**config.mk**
```make
export PLATFORM = ihp-sg13g2
export DESIGN_NAME = fetch_controller
export DESIGN_NICKNAME = d
export VERILOG_FILES = /design/src/rtl/fetch_controller.sv
export SDC_FILE = /design/constraint.sdc
export NUM_CORES = 1
export LEC_CHECK = 0
export BUFFER_PORTS_ARGS = -buffer_cell sg13g2_buf_2
export CAP_MARGIN = 20
export CELL_PAD_IN_SITES_DETAIL_PLACEMENT = 0
export CELL_PAD_IN_SITES_GLOBAL_PLACEMENT = 1
export CORE_MARGIN = 25
export CORE_UTILIZATION = 41
export CTS_CLUSTER_SIZE = 6
export DETAILED_ROUTE_END_ITERATION = 12
export GPL_TIMING_DRIVEN = 0
export PLACE_DENSITY_LB_ADDON = 0.12
export SYNTH_ARGS = -nofsm -noshare
export SYNTH_HDL_FRONTEND = slang
export SYNTH_SLANG_ARGS = --single-unit
```
**constraint.sdc**
```tcl
create_clock -name clk -period 3 [get_ports clk]
set_input_delay 0.3 -clock clk [delete_from_list [all_inputs] [get_ports clk]]
set_output_delay 0.3 -clock clk [all_outputs]
set_load 0.01 [all_outputs]
```
**src/rtl/fetch_controller.sv**
```systemverilog
// rtl/fetch_controller.sv - fetch-stage sequencer: fetch PC, icache requests, fetch register loads
// Optional feature macro: FETCH_CTRL_PERF_EN (HOLD-cycle and redirect counters)
module fetch_controller #(
  parameter int                    WORD_WIDTH = 32,
  parameter logic [WORD_WIDTH-1:0] RESET_PC   = 32'h0000_1000,
  parameter int                    PC_STEP    = 4
) (
  input  logic                  clk,
  input  logic                  reset,
  output logic                  icache_req_out,
  output logic [WORD_WIDTH-1:0] icache_addr_out,
  input  logic                  icache_op_done_in,
  input  logic [WORD_WIDTH-1:0] icache_instr_in,
  input  logic                  stall_in,
  input  logic                  alu_op_done_in,
  input  logic                  redirect_in,
  input  logic [WORD_WIDTH-1:0] redirect_pc_in,
  output logic [WORD_WIDTH-1:0] instruction_out,
  output logic [WORD_WIDTH-1:0] pc_out,
  output logic                  valid_out,
  output logic                  set_nop_out,
  output logic [31:0]           stall_cycles_out,
  output logic [15:0]           flush_count_out
);

  typedef enum logic [1:0] {
    S_WAIT  = 2'd0,
    S_HOLD  = 2'd1,
    S_DRAIN = 2'd2
  } state_t;

  state_t                state_q, state_d;
  logic [WORD_WIDTH-1:0] fetch_pc_q, fetch_pc_d;
  logic [WORD_WIDTH-1:0] buffer_q, buffer_d;
  logic [WORD_WIDTH-1:0] instr_q, instr_d;
  logic [WORD_WIDTH-1:0] pc_out_q, pc_out_d;
  logic                  valid_q, valid_d;
  logic                  set_nop_q, set_nop_d;

  logic                  deliver;
  logic [WORD_WIDTH-1:0] redirect_target;
  logic [WORD_WIDTH-1:0] fetch_pc_next;

  assign deliver         = ~stall_in & alu_op_done_in;
  assign redirect_target = {redirect_pc_in[WORD_WIDTH-1:2], 2'b00};
  assign fetch_pc_next   = fetch_pc_q + WORD_WIDTH'(PC_STEP);

  // Request is only live while waiting on the cache; address always tracks fetch_pc.
  assign icache_req_out  = (state_q == S_WAIT);
  assign icache_addr_out = fetch_pc_q;

  assign instruction_out = instr_q;
  assign pc_out          = pc_out_q;
  assign valid_out       = valid_q;
  assign set_nop_out     = set_nop_q;

  // Next-state decode: redirect overrides everything, otherwise deliver, buffer or drain.
  always_comb begin
    state_d    = state_q;
    fetch_pc_d = fetch_pc_q;
    buffer_d   = buffer_q;
    instr_d    = instr_q;
    pc_out_d   = pc_out_q;
    valid_d    = 1'b0;
    set_nop_d  = 1'b0;
    if (redirect_in) begin
      fetch_pc_d = redirect_target;
      pc_out_d   = redirect_target;
      set_nop_d  = 1'b1;
      case (state_q)
        S_WAIT:  state_d = icache_op_done_in ? S_WAIT : S_DRAIN;
        S_HOLD:  state_d = S_WAIT;
        S_DRAIN: state_d = icache_op_done_in ? S_WAIT : S_DRAIN;
        default: state_d = S_WAIT;
      endcase
    end else begin
      case (state_q)
        S_WAIT: begin
          if (icache_op_done_in) begin
            if (deliver) begin
              instr_d    = icache_instr_in;
              pc_out_d   = fetch_pc_q;
              valid_d    = 1'b1;
              fetch_pc_d = fetch_pc_next;
            end else begin
              buffer_d = icache_instr_in;
              state_d  = S_HOLD;
            end
          end
        end
        S_HOLD: begin
          if (deliver) begin
            instr_d    = buffer_q;
            pc_out_d   = fetch_pc_q;
            valid_d    = 1'b1;
            fetch_pc_d = fetch_pc_next;
            state_d    = S_WAIT;
          end
        end
        S_DRAIN: begin
          if (icache_op_done_in) begin
            state_d = S_WAIT;
          end
        end
        default: state_d = S_WAIT;
      endcase
    end
  end

  // State and registered outputs.
  always_ff @(posedge clk or posedge reset) begin
    if (reset) begin
      state_q    <= S_WAIT;
      fetch_pc_q <= RESET_PC;
      buffer_q   <= '0;
      instr_q    <= '0;
      pc_out_q   <= '0;
      valid_q    <= 1'b0;
      set_nop_q  <= 1'b0;
    end else begin
      state_q    <= state_d;
      fetch_pc_q <= fetch_pc_d;
      buffer_q   <= buffer_d;
      instr_q    <= instr_d;
      pc_out_q   <= pc_out_d;
      valid_q    <= valid_d;
      set_nop_q  <= set_nop_d;
    end
  end

`ifdef FETCH_CTRL_PERF_EN
  logic [31:0] stall_cnt_q, stall_cnt_d;
  logic [15:0] flush_cnt_q, flush_cnt_d;

  // Saturating counters: cycles spent holding a word, and redirects seen.
  always_comb begin
    stall_cnt_d = stall_cnt_q;
    flush_cnt_d = flush_cnt_q;
    if ((state_q == S_HOLD) && (stall_cnt_q != '1)) begin
      stall_cnt_d = stall_cnt_q + 32'd1;
    end
    if (redirect_in && (flush_cnt_q != '1)) begin
      flush_cnt_d = flush_cnt_q + 16'd1;
    end
  end

  // Counter registers.
  always_ff @(posedge clk or posedge reset) begin
    if (reset) begin
      stall_cnt_q <= '0;
      flush_cnt_q <= '0;
    end else begin
      stall_cnt_q <= stall_cnt_d;
      flush_cnt_q <= flush_cnt_d;
    end
  end

  assign stall_cycles_out = stall_cnt_q;
  assign flush_count_out  = flush_cnt_q;
`else
  assign stall_cycles_out = '0;
  assign flush_count_out  = '0;
`endif

endmodule

```
==> flow_metrics.env, run 1 <==
export IMPL_drtAntennaViolNets=0
export IMPL_slowest_stage="dfrbpq_1"
export IMPL_insertion_delay_ns=0.38
export IMPL_synth_top_flop_cell="dfrbpq_1"
export IMPL_n_tap_cell=0
export IMPL_dp_cells=884
export IMPL_synth_top_area_share_pct=55.08
export IMPL_cp_cell_sequence="nor2_1 -> nor3_1 -> buf_2 -> buf_1 -> nand2_1 -> buf_2 -> buf_1 -> buf_2 -> buf_1 -> o21ai_1"
export IMPL_stdcell_count=934
export IMPL_tns_ns=0
export IMPL_antenna_found_initial=0
export IMPL_cts_tree="built"
export IMPL_crit_path_end_kind="flip-flop"
export IMPL_arrival_ns=1.94
export IMPL_skew_ns=0.01566
export IMPL_worst_path_buf_inv=6
export IMPL_grt_pass1_vias=5737
export IMPL_period_share_pct=56.88
export IMPL_gp_congestion=0.5353
export IMPL_cts_resized_gates=0
export IMPL_holdWs_ns=0.06106
export IMPL_pwr_share_comb_pct=11.5
export IMPL_path_class="reg -> reg"
export IMPL_viasPerCell=5.536
export IMPL_htree_levels=5
export IMPL_finalCriticalPeriod_ns=1.706
export IMPL_cp_start_kind="flip-flop"
export IMPL_core_area_um2=27070
export IMPL_numCtsBuffers=49
export IMPL_setup_violations=0
export IMPL_cts_root_buf="buf_8"
export IMPL_postLayoutCellArea_um2=15220
export IMPL_vdd_drop_max_uv=4219
export IMPL_synth_distinct_cells=32
export IMPL_nets=1005
export IMPL_postCtsSetupBuffers=0
export IMPL_grt_max_degree=17
export IMPL_switchingPower_mw=1.072
export IMPL_p_sw_share_pct=18.96
export IMPL_clk_pin_slew_ns=0.02
export IMPL_violations="max-fanout violations"
export IMPL_row_count=43
export IMPL_vias=5171
export IMPL_wl_per_cell_um=32.49
export IMPL_drv_fanout=1
export IMPL_slew_headroom_pct=86.62
export IMPL_fp_dieW_um=217.3
export IMPL_track_usage_pct=8.466
export IMPL_yosysWarnings=1
export IMPL_holdBufCountCts=0
export IMPL_ys_seq_elements=129
export IMPL_synth_yosys_seq_area_share_pct=55.08
export IMPL_grt_busiest_layer="Metal2"
export IMPL_cp_max_fo=8
export IMPL_fmax_ghz=0.5860
export IMPL_grt_pass1_wl_mm=44.55
export IMPL_critical_path_top_delay_family="buffers and inverters"
export IMPL_initial_core_util_pct=42.38
export IMPL_diodes=0
export IMPL_worst_slew_pin_slew_ns=0.3354
export IMPL_power_density_nw_per_um2=371.2
export IMPL_avgSynthCellArea_um2=18.62
export IMPL_dieHeight_um=217.3
export IMPL_synth_area_um2=11470
export IMPL_drv_cap=0
export IMPL_worstHoldPathType="in -> reg"
export IMPL_synth_top_area_cell="dfrbpq_1"
export IMPL_io_pins=217
export IMPL_wl_mm=30.34
export IMPL_fillers=1469
export IMPL_first_pass_iters=4
export IMPL_drtIter0Drc=184
export IMPL_status="finished with violations"
export IMPL_dpl_hpwl_mm=24.54
export IMPL_hold_viol=0
export IMPL_dpl_cell_area_um2=13720
export IMPL_sequentialPowerShare_pct=49.3
export IMPL_report_power_total_mw=5.652
export IMPL_use_metal4_pct=0
export IMPL_critPathMaxStageDelay_ns=0.21
export IMPL_cts_sinks=129
export IMPL_power_leakage_nw=848.8
export IMPL_port_buffers=164
export IMPL_drv_slew=0
export IMPL_critical_path_required_ns=3.23
export IMPL_clockBufferDepth=3
export IMPL_p_clk_share_pct=39.2
export IMPL_layout_common_cells="buf_2, buf_1, dfrbpq_1"
export IMPL_area_growth_pct=32.71
export IMPL_intPower_mw=4.579
export IMPL_use_metal3_pct=13.00
export IMPL_drive_gt1_share_pct=24.84
export IMPL_synth_cells=616
export IMPL_dieArea_um2=47210
export IMPL_layout_commonest_cell="buf_2"
export IMPL_grt_overflow=0
export IMPL_use_metal2_pct=21.80
export IMPL_rsz0062_at_grt="false"
export IMPL_drc_errors=0
export IMPL_synthTopCellsByArea="dfrbpq_1, mux2_1, buf_1"
==> synthesized netlist by cell type, types with 5 or more instances <==
cell type	n
nor4_1	10
inv_1	17
nor2b_1	6
nand2b_1	5
xnor2_1	11
nand3_1	6
xor2_1	10
and2_1	39
a21oi_1	59
buf_2	13
nand4_1	5
nand2_1	41
nor3_1	8
or2_1	5
buf_1	76
a221oi_1	6
mux2_1	86
o21ai_1	37
nor2_1	27
dfrbpq_1	129
==> metal layers <==
metal	share of wire [%]	wire, µm
Metal2	56	17080
Metal3	43	13080
Metal4	0.60	182
Metal5	0	0
==> cell type report <==
cell class,instances,area (µm²),share of cell area (%)
Sequential cell,129,6320,41.51
Multi-Input combinational cell,378,4345,28.54
Timing Repair Buffer,219,1887,12.39
Clock buffer,49,1504,9.880
Buffer,91,707.6,4.648
Tie cell,50,362.9,2.384
Inverter,17,92.53,0.6078
Clock inverter,1,5.443,0.03575
==> registers in the layout (all words and copies together), names as in the netlist <==
name,cells
state_q,2
set_nop_out,1
valid_out,1
pc_out,31
buffer_q,32
icache_addr_out,30
instruction_out,32
==> logic make-up after synthesis <==
logic type	after synthesis	share of synthesized area (%)
AO/OA/AOI/OAI	106	8.777
XOR/XNOR	21	2.657
buffers and inverters	108	6.975
flip-flops	129	55.08
multiplexers	86	13.60
other	1	0.06326
AND/OR/NAND/NOR	165	12.84
==> path summary, 6_finish.rpt <==
check	startpoint	endpoint	cells past startpoint	slack, ns
worst max-delay path	state_q[0]	instruction_out[0]	10	1.29
worst min-delay path	redirect_in	set_nop_out	1	0.06
worst max register to register	state_q[0]	instruction_out[0]	10	1.29
worst min register to register	instruction_out[25]	instruction_out[25]	2	0.28
max in group asynchronous	reset	buffer_q[6]	5	2.01
min in group asynchronous	reset	pc_out[26]	3	0.35
==> metrics by stage <==
| step | worst slack, ns | utilization, % |
|---|---|---|
| 6_report | 1.294 | 56.24 |
| 5_1_grt | 1.124 | 56.24 |
| 4_1_cts | 1.270 | 56.24 |
| 3_5_place_dp | 1.095 | 50.66 |
| 3_3_place_gp | -0.7162 | 49.19 |
| 2_1_floorplan | 0.2865 | - |
==> power groups by stage <==
| stage | Combinational (mW) | Clock [mW] | Sequential [mW] |
|---|---|---|---|
| finish | 0.647 | 2.22 | 2.79 |
| detailed placement | 0.650 | 0 | 2.80 |
| global route | 0.717 | 2.31 | 2.81 |
| CTS | 0.654 | 2.23 | 2.79 |
| global placement | 0.624 | 0 | 2.82 |
| floorplan | 0.316 | 0 | 2.84 |
Power figures use the tool's default switching activity.
==> run 2: changes to the inputs <==
==> constraint.sdc (replaced) <==
create_clock -name clk -period 1.7 [get_ports clk]
set_input_delay 0.17 -clock clk [delete_from_list [all_inputs] [get_ports clk]]
set_output_delay 0.17 -clock clk [all_outputs]
set_load 0.01 [all_outputs]
==> run 2 against run 1 <==
Compared with the run above:
- the run still ends with max-fanout violations unresolved
- cell count rose by 6.5%
- sequential share of layout area fell by 2.6 points
- clock skew fell by 0.0071 ns
- cell area rose by 6.6%
- setup slack got worse by 1.2 ns
- first-iteration DRC count rose by 20%
- clock power rose by 75%
- via count rose by 6.9%
- register-to-register slack got worse by 1.2 ns
- global-route usage rose by 0.099 points
- largest power group unchanged
==> flow_metrics.env, run 2 (same netlist as run 1, synthesis figures left out) <==
export IMPL_finalCriticalPeriod_ns=1.594
export IMPL_use_metal4_pct=0
export IMPL_power_density_nw_per_um2=619.9
export IMPL_stdcell_count=995
export IMPL_reg2reg_slack_ns=0.11
export IMPL_grt_max_degree=17
export IMPL_diodes=0
export IMPL_cp_start_kind="flip-flop"
export IMPL_crit_path_end_kind="flip-flop"
export IMPL_whs_path_depth=3
export IMPL_cts_tree="built"
export IMPL_grt_busiest_layer="Metal2"
export IMPL_r2r_end="icache_addr_out[26]"
export IMPL_r2r_start="icache_addr_out[2]"
export IMPL_cts_sinks=129
export IMPL_use_metal3_pct=13.22
export IMPL_slew_headroom_pct=87.48
export IMPL_gp_congestion=0.5496
export IMPL_p_sw_share_pct=18.89
export IMPL_insertion_delay_ns=0.37
export IMPL_dpl_hpwl_mm=24.44
export IMPL_drv_cap=0
export IMPL_whs_endpoint="icache_addr_out[5]"
export IMPL_power_leakage_nw=802.1
export IMPL_sequentialPowerShare_pct=49.0
export IMPL_antenna_found_initial=0
export IMPL_grt_pass1_wl_mm=45.15
export IMPL_fp_dieW_um=217.3
export IMPL_dpl_cell_area_um2=13720
export IMPL_grt_pass1_vias=5971
export IMPL_status="finished with violations"
export IMPL_drive_gt1_share_pct=23.82
export IMPL_core_area_um2=27070
export IMPL_drv_fanout=1
export IMPL_use_metal2_pct=21.96
export IMPL_cts_root_buf="buf_8"
export IMPL_drv_slew=0
export IMPL_reg2reg_depth=7
export IMPL_track_usage_pct=8.565
export IMPL_htree_levels=5
export IMPL_nets=1066
export IMPL_area_growth_pct=41.40
export IMPL_row_count=43
export IMPL_arrival_ns=1.81
export IMPL_drtIter0Drc=221
export IMPL_vias=5526
export IMPL_switchingPower_mw=1.899
export IMPL_n_tap_cell=0
export IMPL_p_clk_share_pct=38.7
export IMPL_viasPerCell=5.554
export IMPL_grt_overflow=0
export IMPL_first_pass_iters=4
export IMPL_wl_per_cell_um=31.06
export IMPL_worst_slew_pin_slew_ns=0.3140
export IMPL_layout_common_cells="buf_2, buf_1, dfrbpq_1"
export IMPL_rsz0062_at_grt="false"
export IMPL_port_buffers=164
export IMPL_pwr_share_comb_pct=12.3
export IMPL_numCtsBuffers=49
export IMPL_worstHoldPathType="in -> reg"
export IMPL_dieArea_um2=47210
export IMPL_skew_ns=0.008543
export IMPL_initial_core_util_pct=42.38
export IMPL_fmax_ghz=0.6272
export IMPL_intPower_mw=8.156
export IMPL_io_pins=217
export IMPL_holdWs_ns=0.01808
export IMPL_fillers=1443
export IMPL_postLayoutCellArea_um2=16220
export IMPL_dieHeight_um=217.3
export IMPL_vdd_drop_max_uv=9337
export IMPL_clk_pin_slew_ns=0.02
export IMPL_period_share_pct=93.79
export IMPL_critical_path_required_ns=1.92
export IMPL_min_from="redirect_pc_in[5]"
export IMPL_clockBufferDepth=3
export IMPL_layout_commonest_cell="buf_2"
export IMPL_path_class="reg -> reg"
export IMPL_drtAntennaViolNets=0
export IMPL_place_worst_setup_slack_ns=-0.08150
export IMPL_drc_errors=0
export IMPL_wl_mm=30.91
export IMPL_violations="max-fanout violations"
export IMPL_setup_violations=0
export IMPL_cp_max_fo=8
export IMPL_dp_cells=885
export IMPL_setup_ws_ns=0.1056
export IMPL_hold_viol=0
export IMPL_tns_ns=0
-- run 2: worst max-delay path by stage --
stage / cells past startpoint / endpoint / slack, ns / start
2_1_floorplan: 1 / buffer_q[0] / 0.19 / reset
3_3_place_gp: 2 / buffer_q[23] / -0.39 / reset
3_5_place_dp: 12 / instruction_out[7] / -0.08 / icache_op_done_in
4_1_cts: 10 / instruction_out[3] / 0.02 / state_q[0]
5_1_grt: 10 / instruction_out[26] / 0.001 / state_q[0]
6_report: 7 / icache_addr_out[26] / 0.11 / icache_addr_out[2]
-- run 2: metal layers --
layer	wire length (µm)	vias up	share of wire [%]
Metal1	-	2876	-
Metal5	0	-	0
Metal3	13290	57	43
Metal4	247	0	0.80
Metal2	17370	2593	56
-- run 2: layout make-up --
class / count / area [µm²] / share of cell area, %
buffer: 91 / 707.6 / 4.362
tie: 50 / 362.9 / 2.237
inverter: 17 / 94.35 / 0.5816
clock inverter: 1 / 5.443 / 0.03355
sequential: 129 / 6320 / 38.96
clock buffer: 49 / 1504 / 9.272
timing repair buffer: 280 / 2879 / 17.75
multi-input combinational: 378 / 4349 / 26.81
-- run 2: per-stage QoR --
step	util, %	power [mW]
floorplan	-	5.541
global placement	49.19	6.050
detailed placement	50.69	6.096
CTS	59.59	10.09
global route	59.92	10.42
finish	59.92	10.06
-- run 2: critical path: stages, from the launching register on --
cell and delay [ns]:
dfrbpq_1 0.24, nand3b_1 0.12, or3_1 0.17, buf_8 0.09
buf_1 0.19, nor4_2 0.32, nand3_1 0.14, a221oi_1 0.18
-- run 2: what timing repair did --
action | in CTS | in global routing
hold endpoints to repair | 86 | 5
pin swaps | 0 | 0
setup buffers | 0 | 0
gates resized for setup | 1 | 3
endpoints found under the setup margin | 25 | 39
hold buffers | 55 | 5
-- run 2: power by group through the flow --
stage | clock [mW] | sequential [mW] | combinational [mW]
floorplan | 0 | 4.98 | 0.557
global placement | 0 | 4.95 | 1.10
detailed placement | 0 | 4.95 | 1.15
CTS | 3.93 | 4.92 | 1.24
global route | 4.09 | 4.96 | 1.36
finish | 3.89 | 4.92 | 1.24
==> run 3: changes to the inputs <==
--- a/config.mk
+++ b/config.mk
@@ -5,12 +5,13 @@
 export SDC_FILE = /design/constraint.sdc
 export NUM_CORES = 1
 export LEC_CHECK = 0
+export ABC_AREA = 1
 export BUFFER_PORTS_ARGS = -buffer_cell sg13g2_buf_2
 export CAP_MARGIN = 20
 export CELL_PAD_IN_SITES_DETAIL_PLACEMENT = 0
 export CELL_PAD_IN_SITES_GLOBAL_PLACEMENT = 1
 export CORE_MARGIN = 25
-export CORE_UTILIZATION = 41
+export CORE_UTILIZATION = 40
 export CTS_CLUSTER_SIZE = 6
 export DETAILED_ROUTE_END_ITERATION = 12
 export GPL_TIMING_DRIVEN = 0
==> run 3 against run 2 <==
Compared with the run above:
- the flow finishes with violations (max-fanout violations, negative setup slack)
- area after synthesis increased by 0.68%
- fmax decreased by 20%
- sequential power increased by 1%
- sequential share of layout area decreased by 0.47 points
==> flow_metrics.env, run 3 <==
export IMPL_status="finished with violations"
export IMPL_violations="max-fanout violations, negative setup slack"
export IMPL_cpMostUsedCell="nor3_2"
export IMPL_area_growth_pct=42.46
export IMPL_synth_top_flop_cell="dfrbpq_1"
export IMPL_drc_errors=0
export IMPL_cts_tree="built"
export IMPL_wl_per_cell_um=29.28
export IMPL_place_worst_setup_slack_ns=-0.3915
export IMPL_skew_ns=0.004612
export IMPL_hold_viol=0
export IMPL_synth_distinct_cells=26
export IMPL_avgSynthCellArea_um2=14.90
export IMPL_row_count=44
export IMPL_dieArea_um2=48370
export IMPL_netlist_top_cells_count="dfrbpq_1, nor2_1, a21oi_1"
export IMPL_fp_dieW_um=219.9
export IMPL_postLayoutCellArea_um2=16450
export IMPL_synth_top_area_cell="dfrbpq_1"
export IMPL_multi_input_area_um2=4101
export IMPL_drtIter0Drc=337
export IMPL_gp_congestion=0.5487
export IMPL_yosysWarnings=1
export IMPL_critPathLaunch="icache_addr_out[2]"
export IMPL_vdd_drop_max_uv=8935
export IMPL_critical_path_top_delay_family="simple AND/OR/NAND/NOR gates"
export IMPL_rsz0062_at_grt="true"
export IMPL_wl_mm=34.67
export IMPL_r2r_start="icache_addr_out[2]"
export IMPL_synth_yosys_seq_area_share_pct=54.71
export IMPL_core_area_um2=28180
export IMPL_clk_pin_slew_ns=0.02
export IMPL_antenna_found_initial=0
export IMPL_critPathMaxStageDelay_ns=0.20
export IMPL_holdWs_ns=0.02400
export IMPL_synth_top_area_share_pct=54.71
export IMPL_insertion_delay_ns=0.37
export IMPL_dpl_hpwl_mm=26.72
export IMPL_synthTopCellsByArea="dfrbpq_1, a21oi_1, nor2_1"
export IMPL_cts_sinks=129
export IMPL_yosysMostFrequentCell="dfrbpq_1"
export IMPL_period_share_pct=117.1
export IMPL_viasPerCell=5.505
export IMPL_track_usage_pct=9.611
export IMPL_synth_cells=775
export IMPL_arrival_ns=2.24
export IMPL_htree_levels=5
export IMPL_numCtsBuffers=49
export IMPL_worst_slew_pin_slew_ns=0.2993
export IMPL_first_pass_iters=5
export IMPL_path_class="reg -> reg"
export IMPL_grt_pass1_wl_mm=51.34
export IMPL_crit_path_end_kind="flip-flop"
export IMPL_tns_ns=-1.643
export IMPL_cp_cell_sequence="nand2_2 -> nor3_2 -> nand4_1 -> nor3_2 -> buf_1 -> nand4_1 -> nor3_2 -> nand4_1 -> nor3_2 -> nand3_1 -> buf_4 -> nor3_2 -> nand2_1 -> nand2_1 -> nand2_1"
export IMPL_seqCellArea_um2=6332
export IMPL_grt_pass1_vias=6857
export IMPL_clockBufferDepth=3
export IMPL_dpl_cell_area_um2=13850
export IMPL_slew_headroom_pct=88.06
export IMPL_fillers=1584
export IMPL_worst_path_buf_inv=2
export IMPL_initial_core_util_pct=40.99
export IMPL_layout_common_cells="buf_1, buf_2, dfrbpq_1"
export IMPL_finalCriticalPeriod_ns=1.990
export IMPL_vias=6518
export IMPL_layout_commonest_cell="buf_1"
export IMPL_grt_overflow=0
export IMPL_diodes=0
export IMPL_io_pins=217
export IMPL_setup_ws_ns=-0.2904
export IMPL_drv_cap=0
export IMPL_slowest_stage="dfrbpq_2"
export IMPL_fmax_ghz=0.5024
export IMPL_drive_gt1_share_pct=22.72
export IMPL_ys_seq_elements=129
export IMPL_power_leakage_nw=843.7
export IMPL_grt_max_degree=17
export IMPL_drv_fanout=1
export IMPL_min_from="redirect_pc_in[24]"
export IMPL_worstHoldPathType="in -> reg"
export IMPL_synth_area_um2=11550
export IMPL_port_buffers=164
export IMPL_n_tap_cell=0
export IMPL_cp_max_fo=4
export IMPL_cts_root_buf="buf_8"
export IMPL_critical_path_required_ns=1.95
export IMPL_drv_slew=0
export IMPL_nets=1255
export IMPL_dieHeight_um=219.9
export IMPL_drtAntennaViolNets=0
export IMPL_power_density_nw_per_um2=624.5
export IMPL_cp_start_kind="flip-flop"
export IMPL_setup_violations=10
## run 3: path summary, 6_finish.rpt
kind / endpoint / slack (ns) / cells after the start
max: icache_addr_out[31] / -0.29 / 15
min: icache_addr_out[24] / 0.02 / 3
max reg2reg: icache_addr_out[31] / -0.29 / 15
min reg2reg: buffer_q[28] / 0.29 / 2
max in group asynchronous: buffer_q[31] / 0.89 / 5
min in group asynchronous: state_q[1] / 0.23 / 3
## run 3: per-stage QoR
stage | utilization, % | power (mW) | std cells
global route | 58.39 | 10.68 | 1184
finish | 58.39 | 10.28 | 1184
global placement | 47.53 | 6.234 | 988
CTS | 58.46 | 10.30 | 1196
detailed placement | 49.13 | 6.274 | 1050
floorplan | - | 5.617 | 824
## run 3: cells by family after synthesis
kind of cell / share of synthesized area [%]
AO/OA/AOI/OAI: 15.61
buffers and inverters: 10.32
AND/OR/NAND/NOR: 17.56
other: 0.06283
flip-flops: 54.71
multiplexers: 1.728
## run 3: final cells by class
cell class                      instances  share of cell area, %
Buffer                                 93                  4.190
Clock buffer                           49                  9.141
Clock inverter                          1                0.03308
Inverter                               89                  3.043
Multi-Input combinational cell        462                  24.92
Sequential cell                       129                  38.48
Tie cell                               50                  2.205
Timing Repair Buffer                  311                  17.98
## run 3: timing repair
| item | in CTS | in global routing |
|---|---|---|
| setup endpoints to repair | 32 | 51 |
| endpoints found under the hold margin | 39 | 0 |
| hold buffers | 36 | 0 |
| pin swaps | 10 | 12 |
| setup buffers | 61 | 14 |
| resized for setup | 27 | 17 |
## run 3: worst min-delay path: stages
cell and delay, ns:
buf_2 0.06, nand2_1 0.05, nand3_1 0.07
## run 3: per-layer routing
metal   wire [µm]  up-vias  track usage (%)
Metal1          -     3350                -
Metal2      18320     3008            24.14
Metal3      15070      156            14.96
Metal4       1274        4           0.3651
Metal5         10        -                0
## run 3: power breakdown
part           switching [mW]  internal (mW)  total, mW
clock network            1.13           2.79       3.91
registers               0.203           4.79       4.99
logic                   0.773          0.597       1.37
